[src/rtl/jtpopeye_rom_rq_pkg.sv]
// Shared constants for the jtpopeye ROM fetch client.
package jtpopeye_rom_rq_pkg;

  localparam int unsigned SDRAM_AW = 22;
  localparam int unsigned LINE_W   = 32;

  localparam logic [1:0] RQ_IDLE = 2'd0;
  localparam logic [1:0] RQ_REQ  = 2'd1;
  localparam logic [1:0] RQ_WAIT = 2'd2;

endpackage

[src/rtl/jtpopeye_rom_rq_if.sv]
// SDRAM port bundle between a ROM fetch client (master) and the controller (slave).
interface jtpopeye_rom_rq_if;
  import jtpopeye_rom_rq_pkg::*;

  logic [SDRAM_AW-1:0] sdram_addr;
  logic                sdram_req;
  logic                sdram_ack;
  logic [LINE_W-1:0]   data_read;
  logic                data_rdy;

  modport master (
    output sdram_addr, sdram_req,
    input  sdram_ack, data_read, data_rdy
  );

  modport slave (
    input  sdram_addr, sdram_req,
    output sdram_ack, data_read, data_rdy
  );

endinterface

[src/rtl/jtpopeye_rom_rq.sv]
// Byte-read ROM client with a one-line 32-bit cache, fetching lines over the SDRAM port.
module jtpopeye_rom_rq
  import jtpopeye_rom_rq_pkg::*;
#(
  parameter int unsigned         AW     = 16,
  parameter logic [SDRAM_AW-1:0] OFFSET = '0
) (
  input  logic              clk,
  input  logic              rst_n,
  input  logic              downloading,
  input  logic              loop_rst,
  input  logic [AW-1:0]     addr,
  input  logic              cs,
  output logic [7:0]        dout,
  output logic              ok,
  jtpopeye_rom_rq_if.master sdram
);

  localparam int unsigned TW = (AW > 2) ? AW - 2 : 1;

  logic [1:0]          state_q, state_d;
  logic [LINE_W-1:0]   line_q, line_d;
  logic [TW-1:0]       line_tag_q, line_tag_d;
  logic [TW-1:0]       fetch_tag_q, fetch_tag_d;
  logic                line_valid_q, line_valid_d;
  logic                req_q, req_d;
  logic [SDRAM_AW-1:0] saddr_q, saddr_d;
  logic                ok_d;
  logic [7:0]          dout_d;

  logic [TW-1:0]       cur_tag;
  logic                hit;
  logic                flush;

  assign cur_tag = TW'(addr >> 2);
  assign hit     = line_valid_q && (cur_tag == line_tag_q);
  assign flush   = downloading || loop_rst;

  assign sdram.sdram_req  = req_q;
  assign sdram.sdram_addr = saddr_q;

  // Next-state and registered-output logic; flush overrides every transition.
  always_comb begin
    state_d      = state_q;
    line_d       = line_q;
    line_tag_d   = line_tag_q;
    fetch_tag_d  = fetch_tag_q;
    line_valid_d = line_valid_q;
    req_d        = req_q;
    saddr_d      = saddr_q;
    ok_d         = 1'b0;
    dout_d       = dout;

    if (flush) begin
      state_d      = RQ_IDLE;
      line_valid_d = 1'b0;
      req_d        = 1'b0;
    end else begin
      case (state_q)
        RQ_IDLE: begin
          if (cs) begin
            if (hit) begin
              ok_d   = 1'b1;
              dout_d = line_q[{addr[1:0], 3'b000} +: 8];
            end else begin
              state_d     = RQ_REQ;
              req_d       = 1'b1;
              saddr_d     = OFFSET + (SDRAM_AW'(cur_tag) << 1);
              fetch_tag_d = cur_tag;
            end
          end
        end
        RQ_REQ: begin
          if (sdram.sdram_ack) begin
            req_d = 1'b0;
            // ack and rdy together: treat as ack then rdy
            if (sdram.data_rdy) begin
              line_d       = sdram.data_read;
              line_tag_d   = fetch_tag_q;
              line_valid_d = 1'b1;
              state_d      = RQ_IDLE;
            end else begin
              state_d = RQ_WAIT;
            end
          end
        end
        RQ_WAIT: begin
          if (sdram.data_rdy) begin
            line_d       = sdram.data_read;
            line_tag_d   = fetch_tag_q;
            line_valid_d = 1'b1;
            state_d      = RQ_IDLE;
          end
        end
        default: state_d = RQ_IDLE;
      endcase
    end
  end

  // State and output registers.
  always_ff @(posedge clk or negedge rst_n) begin
    if (!rst_n) begin
      state_q      <= RQ_IDLE;
      line_q       <= '0;
      line_tag_q   <= '0;
      fetch_tag_q  <= '0;
      line_valid_q <= 1'b0;
      req_q        <= 1'b0;
      saddr_q      <= OFFSET;
      ok           <= 1'b0;
      dout         <= '0;
    end else begin
      state_q      <= state_d;
      line_q       <= line_d;
      line_tag_q   <= line_tag_d;
      fetch_tag_q  <= fetch_tag_d;
      line_valid_q <= line_valid_d;
      req_q        <= req_d;
      saddr_q      <= saddr_d;
      ok           <= ok_d;
      dout         <= dout_d;
    end
  end

endmodule
[src/flat_wrapper.sv]
// flat-port wrapper written by rule: the top's interface ports become plain ports
module jtpopeye_rom_rq_flat import jtpopeye_rom_rq_pkg::*;
#(
  parameter int unsigned         AW     = 16,
  parameter logic [SDRAM_AW-1:0] OFFSET = '0
)
  (clk, rst_n, downloading, loop_rst, addr, cs, dout, ok, sdram_sdram_addr, sdram_sdram_req, sdram_sdram_ack, sdram_data_read, sdram_data_rdy);
  jtpopeye_rom_rq_if sdram_i ();
  input  logic clk;
  input  logic rst_n;
  input  logic downloading;
  input  logic loop_rst;
  input  logic [AW-1:0] addr;
  input  logic cs;
  output logic [7:0] dout;
  output logic ok;
  output wire logic [$bits(sdram_i.sdram_addr)-1:0] sdram_sdram_addr;
  output wire logic [$bits(sdram_i.sdram_req)-1:0] sdram_sdram_req;
  input wire logic [$bits(sdram_i.sdram_ack)-1:0] sdram_sdram_ack;
  input wire logic [$bits(sdram_i.data_read)-1:0] sdram_data_read;
  input wire logic [$bits(sdram_i.data_rdy)-1:0] sdram_data_rdy;
  assign sdram_sdram_addr = sdram_i.sdram_addr;
  assign sdram_sdram_req = sdram_i.sdram_req;
  assign sdram_i.sdram_ack = sdram_sdram_ack;
  assign sdram_i.data_read = sdram_data_read;
  assign sdram_i.data_rdy = sdram_data_rdy;
  jtpopeye_rom_rq #(.AW(AW), .OFFSET(OFFSET)) u_core (.clk(clk), .rst_n(rst_n), .downloading(downloading), .loop_rst(loop_rst), .addr(addr), .cs(cs), .dout(dout), .ok(ok), .sdram(sdram_i));
endmodule
[config.mk]
export PLATFORM = ihp-sg13g2
export DESIGN_NAME = jtpopeye_rom_rq_flat
export DESIGN_NICKNAME = d
export VERILOG_FILES = /design/src/rtl/jtpopeye_rom_rq_pkg.sv /design/src/rtl/jtpopeye_rom_rq_if.sv /design/src/rtl/jtpopeye_rom_rq.sv /design/src/flat_wrapper.sv
export SDC_FILE = /design/constraint.sdc
export NUM_CORES = 1
export LEC_CHECK = 0
export BUFFER_PORTS_ARGS = -buffer_cell sg13g2_buf_4
export CORE_MARGIN = 20
export CORE_UTILIZATION = 48
export DETAILED_ROUTE_END_ITERATION = 7
export HOLD_SLACK_MARGIN = 0.15
export PLACE_DENSITY = 0.77
export REMOVE_ABC_BUFFERS = 1
export SYNTH_ARGS = -nofsm -noshare
export SYNTH_HDL_FRONTEND = slang
export SYNTH_SLANG_ARGS = --single-unit
[constraint.sdc]
create_clock -name clk -period 1.2 [get_ports clk]
set_clock_uncertainty 0.15 [all_clocks]
set_input_delay 0.12 -clock clk [delete_from_list [all_inputs] [get_ports clk]]
set_output_delay 0.12 -clock clk [all_outputs]
set_load 0.1 [all_outputs]
==> results by group, run 1 <==
Critical path
  • Worst Setup Start Kind: input pin
  • CP Capture Type: flip-flop
  • Worst endpoint data arrival time: 1.47 ns
  • Crit Path Category: in2reg
  • Maximum fanout along the worst path: 8
  • WP data required: around 1.3 ns

Final layout
  • Proportion of layout cells with a drive suffix above 1: 31.0%
  • Number of fill cells: 427
  • Most frequent cells in the layout: 80 x buf_4, 69 x dfrbpq_1, 63 x mux2_1
  • Syn-to-layout area delta: 54.7%
  • Antenna Cells: 0
  • Post-Layout Cell Count: 416
  • Post-layout nets: 466
  • Commonest non-fill, non-tap cell in the layout: buf_4

Power
  • Total power: 0.00686 W
  • Worst VDD drop: 6.94 mV
  • P_leak: roughly 260 nW
  • Power per cell area: around 770 nW/µm²

Clock tree
  • H-tree depth: 4
  • Clk sinks: 73
  • Worst-path clk slew: around 0.03 ns
  • Clk Latency, worst-skew pair: 0.33 ns
  • Clock buffer depth: 2
  • CTS buffer count: 17
  • Root Driver: buf_4
  • CTS tree: built

GRT
  • Remaining Overflow, GRT: 0
  • First-pass GRT wire length: 17.6 mm
  • Initial antenna violation count: 0
  • All-Layer GR Usage: 7.27%
  • Largest net degree at the start of global routing: 17
  • Vias in the first global route: 2475

Route
  • DRT Pass-1 Iters: 4
  • Routed WL: between 10 and 15 mm
  • WL/cell: ~29 µm
  • Vias post-DR: 2284
  • Vias per cell: about 5.5
  • Antenna Violating Nets Remaining: 0
  • Initial DRC Count: between 80 and 90
  • DR DRC count: 0

Timing
  • Final critical-path share of the clock period: 118%
  • Slew Viols, Final: 0
  • Highest clock rate: 709 MHz
  • Clock period minus worst slack: about 1.4 ns
  • Hold_ws: -0.152 ns
  • Relative slew slack: 84.8%
  • Finish-stage setup viols: 70
  • Worst-margin pin slew: about 0.38 ns
  • RSZ-0062 raised after global routing: yes
  • Max-fanout violation count: 1
  • Post-route setup slack: -0.211 ns
  • Final Hold Fails: 3

Place
  • Port Buffers: 78
  • DP HPWL: 8.63 mm
  • GP Congestion: 0.522
  • Dpl cells: around 330
  • DP Worst Slack: -0.126 ns

Floorplan
  • Cell Rows: 28
  • Core Area: 11600 µm²
  • Initial Utilization: 49.8%
  • IO Count: 87
  • Chip width: approximately 150 µm
  • Die Ht: 150 µm
  • Die area: 22400 µm²
  • # Taps: 0

Synth
  • Average size of a mapped cell: between 20 and 30 µm²
  • YS warnings: 1
  • Cell count after synthesis: 210
  • Cell area after synthesis: slightly below 6000 µm²
  • Sequential area share after synthesis: ~62%
  • Netlist cell types: 23
  • #FFs+latches synth: 73

Worst hold path
  • Type of the tightest min-delay check: in2reg

Run status
  • Failing checks: negative hold slack, max-fanout violations, negative setup slack
  • Status: complete, but fails checks

Flow run
  • Max cap viols: 0
[per-layer routing]
metal	GRT usage, %	vias to the layer above	wire length [µm]
Metal1	-	1220	-
Metal2	19.6	1051	7200
Metal3	10.5	13	4770
Metal5	0	-	0
Metal4	0.146	0	82
[area by class of cell]
class | count | area, µm² | area share [%]
multi-input cells | 117 | 2050 | 23.0
tie cells | 8 | 58.1 | 0.651
clock inverters | 7 | 38.1 | 0.427
flip-flops and latches | 73 | 3580 | 40.2
repair buffers | 192 | 2790 | 31.3
clock buffers | 17 | 392 | 4.39
inverters | 2 | 10.9 | 0.122
[repair_timing]
item,in CTS,in global routing
endpoints found under the setup margin,62,64
setup buffers,2,7
hold buffers,47,5
pin swaps,10,9
resized for setup,8,16
endpoints found under the hold margin,118,11
[logic make-up after synthesis]
logic type / after synthesis / share of synthesized area [%]
AO/OA/AOI/OAI: 4 / 0.629
flip-flops: 73 / 62.0
buffers and inverters: 19 / 2.83
other: 1 / 0.126
XOR/XNOR: 14 / 3.52
multiplexers: 76 / 26.8
AND/OR/NAND/NOR: 23 / 4.03
[worst paths after layout]
path,start,end,cells past startpoint,slack (ns)
min,addr[9],u_core.fetch_tag_q[7],2,-0.15
max,addr[8],u_core.dout[7],8,-0.21
max in group asynchronous,rst_n,u_core.line_q[2],4,0.28
min in group asynchronous,rst_n,u_core.line_q[23],2,0.22
max reg2reg,u_core.line_tag_q[7],u_core.dout[7],7,-0.16
min reg2reg,u_core.sdram.sdram_req,u_core.sdram.sdram_req,2,0.16
[registers in the layout, indices dropped and copies added (netlist names)]
register,cells
u_core.dout,8
u_core.fetch_tag_q,14
u_core.line_q,32
u_core.line_tag_q,14
u_core.line_valid_q,1
u_core.ok,1
u_core.sdram.sdram_req,1
u_core.state_q,2
[worst max-delay path: stages]
cell	delay (ns)
buf_4	0.06
dlygate4sd3_1	0.40
xnor2_1	0.17
nand4_1	0.22
nor4_2	0.13
nand2b_1	0.12
buf_8	0.12
mux2_1	0.14
[Yosys cell counts]
cell	instances	area, µm²
a21oi_1	1	9.07
buf_1	12	87.1
buf_2	3	27.2
buf_4	1	14.5
buf_8	1	23.6
dfrbpq_1	73	3580
inv_1	2	10.9
mux2_1	63	1140
mux2_2	5	99.8
mux4_1	8	305
nand2_1	2	14.5
nand2b_1	2	18.1
nand3_1	4	36.3
nand3b_1	1	12.7
nand4_1	6	65.3
nor2_1	2	14.5
nor2_2	1	10.9
nor2b_1	3	27.2
nor4_1	1	10.9
nor4_2	1	21.8
o21ai_1	3	27.2
tielo	1	7.26
xnor2_1	14	203
[power breakdown]
group / total, W / switching [W] / internal [W]
Clock: 0.00166 / 0.000637 / 0.00102
Sequential: 0.00394 / 0.000157 / 0.00379
Combinational: 0.00126 / 0.000647 / 0.000610
[metrics by stage]
step | hold slack, ns | TNS (ns) | utilization (%) | area [µm²]
global placement | 0.105 | -2.03 | 63.2 | 7320
floorplan | 0.0228 | -40.58 | - | 5660
global route | -0.181 | -8.75 | 77.0 | 8920
CTS | -0.173 | -1.42 | 74.0 | 8570
finish | -0.152 | -5.28 | 77.0 | 8920
detailed placement | 0.112 | -3.67 | 63.2 | 7320
Note: power is estimated with default switching activity, not from simulation.
==> run 2, diff against run 1 <==
Settings changed: SETUP_SLACK_MARGIN set to 0.2.
==> run 2 against run 1 <==
Against the previous run:
- the flow still finishes with violations (negative hold slack, max-fanout violations, negative setup slack)
- total power increased by 1.8%
- setup slack improved by 0.047 ns
- first-iteration DRC count decreased by 27%
- sequential power increased by 1%
- flip-flop and latch count unchanged
- maximum frequency increased by 3.4%
- die area unchanged
- critical path depth decreased by 1
- core utilization increased by 2.4 points
- non-clock buffer count increased by 8
- combinational power increased by 7%
- largest power group unchanged
==> results by group, run 2 (synthesis results as in run 1) <==
Run status
  • Status: complete, but fails checks
  • Failing checks: negative hold slack, max-fanout violations, negative setup slack

Place
  • DP Worst Slack: -0.126 ns
  • Dpl cells: 331
  • GP Congestion: 0.522
  • Port Buffers: 78
  • DP HPWL: between 8 and 9 mm

GRT
  • Initial antenna violation count: 0
  • Vias in the first global route: 2608
  • First-pass GRT wire length: 18.3 mm
  • Remaining Overflow, GRT: 0
  • Largest net degree at the start of global routing: 17
  • All-Layer GR Usage: 7.51%

Timing
  • Worst-margin pin slew: 0.234 ns
  • Relative slew slack: 90.7%
  • Final Hold Fails: 2
  • Highest clock rate: 733 MHz
  • RSZ-0062 raised after global routing: yes
  • Final critical-path share of the clock period: 114%
  • Max-fanout violation count: 1
  • Setup TNS: -3.51 ns
  • Finish-stage setup viols: 57
  • Slew Viols, Final: 0
  • Post-route setup slack: -0.164 ns
  • Clock period minus worst slack: 1.36 ns
  • Hold_ws: -0.149 ns

Power
  • Worst VDD drop: 7.12 mV
  • Total power: 0.00698 W
  • P_leak: 258 nW
  • Power per cell area: 759 nW/µm²

Worst hold path
  • Hold depth: 2
  • Hold Path End: u_core.fetch_tag_q[3]
  • Type of the tightest min-delay check: in2reg
  • Worst hold start: addr[5]

Final layout
  • Antenna Cells: 0
  • Proportion of layout cells with a drive suffix above 1: around a third
  • Most frequent cells in the layout: 64 x dfrbpq_1, 63 x mux2_1, 58 x buf_4
  • Syn-to-layout area delta: 59.6%
  • Post-Layout Cell Count: between 400 and 500
  • Post-layout nets: 474
  • Top flop regs: u_core.line_q x32, u_core.fetch_tag_q x14, u_core.line_tag_q x14
  • Max reg flops: 32
  • Number of fill cells: between 300 and 400
  • Biggest register: u_core.line_q
  • Commonest non-fill, non-tap cell in the layout: dfrbpq_1

Critical path
  • Worst endpoint data arrival time: 1.42 ns
  • Worst R2R Path Depth: 7
  • Maximum fanout along the worst path: 8
  • FF-to-FF Start: u_core.line_tag_q[4]
  • Slowest-stage cell, CP: dfrbpq_2
  • WP data required: between 1 and 1.5 ns
  • Crit path cell chain: xnor2_1 > buf_2 > nand4_1 > nor4_2 > nand2b_1 > buf_8 > mux2_1
  • Worst Setup Start Kind: flip-flop
  • RR Endpoint: u_core.dout[6]
  • CP Capture Type: flip-flop
  • Max incr delay on CP: 0.19 ns
  • R2R Setup Slk: -0.16 ns
  • Crit Path Category: reg2reg

Route
  • Initial DRC Count: 59
  • Routed WL: 12.5 mm
  • DR DRC count: 0
  • Antenna Violating Nets Remaining: 0
  • Vias per cell: 5.53
  • Metal3 WL post-DR: around 5.0 mm
  • Wl on Metal2: 7.43 mm
  • WL/cell: 29.4 µm
  • Metal4 wire len: 91 µm
  • Vias post-DR: 2343
  • DRT Pass-1 Iters: 4

Clock tree
  • Clock buffer depth: 2
  • Clk sinks: 73
  • Clk Latency, worst-skew pair: 0.33 ns
  • H-tree depth: 4
  • CTS tree: built
  • CTS buffer count: 17
  • Root Driver: buf_4
  • Cts hold-fix bufs: 52
  • Worst-path clk slew: 0.03 ns

Floorplan
  • Initial Utilization: roughly 50%
  • Cell Rows: 28
  • Core Area: 11600 µm²
  • # Taps: 0
  • Die Ht: 150 µm
  • Chip width: between 100 and 150 µm
  • Die area: 22400 µm²
  • IO Count: 87

Flow run
  • Max cap viols: 0
-- run 2: changes by cell type in the layout (fill, tap and decap cells not counted) --
cell,before,now
buf_8,23,48
buf_2,4,5
dfrbpq_1,69,64
nor2b_2,1,2
buf_4,80,58
buf_1,44,49
nor2b_1,2,1
buf_16,6,5
dfrbpq_2,4,9
-- run 2: per-stage QoR --
stage / instance area (µm²) / util, %
2_1_floorplan: 5660 / -
3_3_place_gp: 7320 / 63.2
3_5_place_dp: 7320 / 63.2
4_1_cts: 9030 / 78.0
5_1_grt: 9200 / 79.4
6_report: 9200 / 79.4
-- run 2: cell type report --
cell class                 count  area, µm²  share of cell area, %
tie                            8       58.1                  0.631
clock buffer                  17        392                   4.26
clock inverter                 7       38.1                  0.414
inverter                       2       10.9                  0.118
multi-input combinational    117       2050                   22.3
sequential                    73       3590                   39.0
timing repair buffer         200       3060                   33.2
-- run 2: timing repair --
action,in CTS,in global routing
pin swaps,13,8
cloned,0,0
endpoints found under the hold margin,118,17
gates resized for setup,35,21
endpoints found under the setup margin,84,88
setup buffers,13,4
-- run 2: where the power goes --
| part | internal [W] | switching [W] |
|---|---|---|
| sequential | 0.00380 | 0.000179 |
| combinational | 0.000697 | 0.000652 |
| clock | 0.00102 | 0.000635 |
-- run 2: worst max path at each step --
stage,start,to,depth (start not counted)
floorplan,u_core.state_q[0],u_core.line_tag_q[12],5
global placement,addr[8],u_core.dout[7],7
detailed placement,addr[8],u_core.dout[7],7
CTS,u_core.line_tag_q[4],u_core.fetch_tag_q[1],6
global route,u_core.line_tag_q[4],u_core.dout[7],7
finish,u_core.line_tag_q[4],u_core.dout[6],7
-- run 2: critical path, delay by kind of cell (launching register included) --
family / cells / cell delay (ns)
xor gates and xnor gates: 1 / 0.11
buffers and inverters: 2 / 0.23
DFF: 1 / 0.19
muxes: 1 / 0.13
and+or+nand+nor: 3 / 0.42
-- run 2: layer usage --
layer,track usage [%],part of all wire [%],vias up
Metal5,0,0,-
Metal4,0,0.73,0
Metal3,10.7,40,24
Metal2,20.5,60,1084
Metal1,-,-,1235
==> run 3, diff against run 2 <==
Settings changed: CORE_UTILIZATION 48 to 53, PLACE_DENSITY 0.77 to 0.8, RECOVER_POWER set to 25, REMOVE_ABC_BUFFERS 1 to unset.
Clock period 1.2 ns to 1.3 ns, I/O delays scaled along.
==> run 3 against run 2 <==
Against the previous run:
- the flow still finishes with violations (negative hold slack, max-fanout violations, negative setup slack)
- cell count shrank 5.9%
- combinational power down 16%
- largest power group unchanged
- sequential share of layout area rose by 1.8 points
- core utilization rose by 7.0 points
- count of clock-buffer cells in the layout stayed put
- die area down 7.0%
- highest routed layer unchanged
- sequential power down 8.0%
- global-route usage is 0.43 points higher
- register-to-register slack about the same
- flip-flop and latch count unchanged
- hold slack gained 0.0017 ns
- largest cell class unchanged
==> results by group, run 3 (synthesis results as in run 1) <==
Clock tree
  • Worst-path clk slew: around 0.040 ns
  • Clock buffer depth: 2
  • Clk Latency, worst-skew pair: 0.34 ns
  • H-tree depth: 4
  • CTS buffer count: 17
  • Clk sinks: 73
  • CTS tree: built
  • Root Driver: buf_4

Final layout
  • Top flop regs: u_core.line_q x32, u_core.fetch_tag_q x14, u_core.line_tag_q x14
  • Util after Layout: around 86%
  • Proportion of layout cells with a drive suffix above 1: 33.8%
  • Post-layout nets: 449
  • Syn-to-layout area delta: 52.8%
  • Max reg flops: 32
  • Antenna Cells: 0
  • Commonest non-fill, non-tap cell in the layout: buf_4
  • Post-Layout Cell Count: around 400
  • Most frequent cells in the layout: 78 x buf_4, 63 x mux2_1, 63 x dfrbpq_1
  • Biggest register: u_core.line_q

Floorplan
  • Die area: between 20000 and 25000 µm²
  • Core Area: 10200 µm²
  • Die Ht: ~140 µm
  • IO Count: 87
  • # Taps: 0
  • Initial Utilization: 56.6%
  • Chip width: around 140 µm
  • Cell Rows: 26

GRT
  • All-Layer GR Usage: 7.94%
  • Largest net degree at the start of global routing: 17
  • Remaining Overflow, GRT: 0
  • Vias in the first global route: 2535
  • Initial antenna violation count: 0
  • First-pass GRT wire length: about 18 mm

Worst hold path
  • Worst hold start: addr[13]
  • Hold Path End: u_core.fetch_tag_q[11]
  • Type of the tightest min-delay check: in2reg
  • Hold depth: 2

Timing
  • Hold_ws: -0.148 ns
  • Relative slew slack: 90.9%
  • Max-fanout violation count: 1
  • RSZ-0062 raised after global routing: yes
  • Worst-margin pin slew: 0.228 ns
  • Finish-stage setup viols: 25
  • Post-route setup slack: -0.170 ns
  • Clock period minus worst slack: between 1 and 1.5 ns
  • Slew Viols, Final: 0
  • Final critical-path share of the clock period: 113%
  • Highest clock rate: 680 MHz
  • Final Hold Fails: 2

Place
  • Dpl cells: 307
  • DP Worst Slack: -0.0222 ns
  • GP Congestion: 0.536
  • DP HPWL: between 8 and 9 mm
  • Port Buffers: slightly below 80

Run status
  • Failing checks: negative hold slack, max-fanout violations, negative setup slack
  • Status: complete, but fails checks

Critical path
  • R2R Setup Slk: -0.17 ns
  • CP Capture Type: flip-flop
  • Crit path cell chain: xnor2_1 > nand4_1 > nor4_2 > nor2_2 > buf_2 > mux2_2
  • Worst Setup Start Kind: flip-flop
  • Worst R2R Path Depth: 6
  • RR Endpoint: u_core.fetch_tag_q[13]
  • Setup crit start: u_core.line_tag_q[0]
  • WP buf/inv: 1
  • Maximum fanout along the worst path: 3
  • Worst endpoint data arrival time: 1.54 ns
  • Slowest-stage cell, CP: nor4_2
  • WP data required: 1.37 ns
  • Max incr delay on CP: 0.24 ns
  • CP delay by family, top: simple AND/OR/NAND/NOR gates
  • FF-to-FF Start: u_core.line_tag_q[0]
  • Crit Path Category: reg2reg

Route
  • Antenna Violating Nets Remaining: 0
  • Initial DRC Count: around 180
  • Routed WL: 13.1 mm
  • WL/cell: 32.7 µm
  • Vias post-DR: 2296
  • DRT Pass-1 Iters: 4
  • DR DRC count: 0
  • Vias per cell: 5.75

Flow run
  • Max cap viols: 0

Power
  • P_leak: ~190 nW
  • Power per cell area: 722 nW/µm²
  • Worst VDD drop: 9.83 mV
[run 3: cell count changes in the layout (fill, tap and decap cells not counted), sizes merged]
| cell | delta |
|---|---|
| buf | -25 |
[run 3: how the worst max path moves through the flow]
stage | slack (ns) | depth (start not counted) | end
after floorplan | 0.04 | 6 | u_core.fetch_tag_q[10]
after global placement | 0.008 | 7 | u_core.dout[7]
after detailed placement | -0.02 | 7 | u_core.dout[6]
after CTS | 0.02 | 6 | u_core.fetch_tag_q[0]
after global routing | -0.26 | 6 | u_core.fetch_tag_q[11]
final | -0.17 | 6 | u_core.fetch_tag_q[13]
[run 3: routing by layer]
metal | part of all wire (%) | vias to the layer above | wire, µm | track usage, %
Metal5 | 0 | - | 0 | 0
Metal4 | 1.4 | 0 | 184 | 0
Metal3 | 39 | 31 | 5040 | 11.3
Metal2 | 60 | 1085 | 7830 | 21.8
Metal1 | - | 1180 | - | -
[run 3: final cells by class]
type | count | area [µm²]
timing repair buffer | 175 | 2670
clock buffer | 17 | 392
fill | 269 | 1380
tie | 8 | 58.1
inverter | 2 | 10.9
sequential | 73 | 3590
clock inverter | 7 | 38.1
multi-input combinational | 117 | 2050
[run 3: power by group]
part	internal (W)	switching, W
clock network	0.000943	0.000624
logic	0.000534	0.000600
registers	0.00350	0.000156
total	0.00498	0.00138
[run 3: metrics by stage]
stage / setup TNS, ns / instance area [µm²] / total power (W)
after floorplan: 0 / 5870 / 0.00431
after global placement: 0 / 7120 / 0.00463
after detailed placement: -0.119 / 7120 / 0.00466
after CTS: 0 / 8430 / 0.00630
after global routing: -5.32 / 8810 / 0.00653
final: -3.27 / 8810 / 0.00636
[run 3: what timing repair did]
action,4_1_cts,5_1_grt
endpoints found under the hold margin,112,21
resized for setup,17,25
setup buffers,7,9
endpoints found under the setup margin,65,72
hold buffers,46,6
pin swaps,8,10
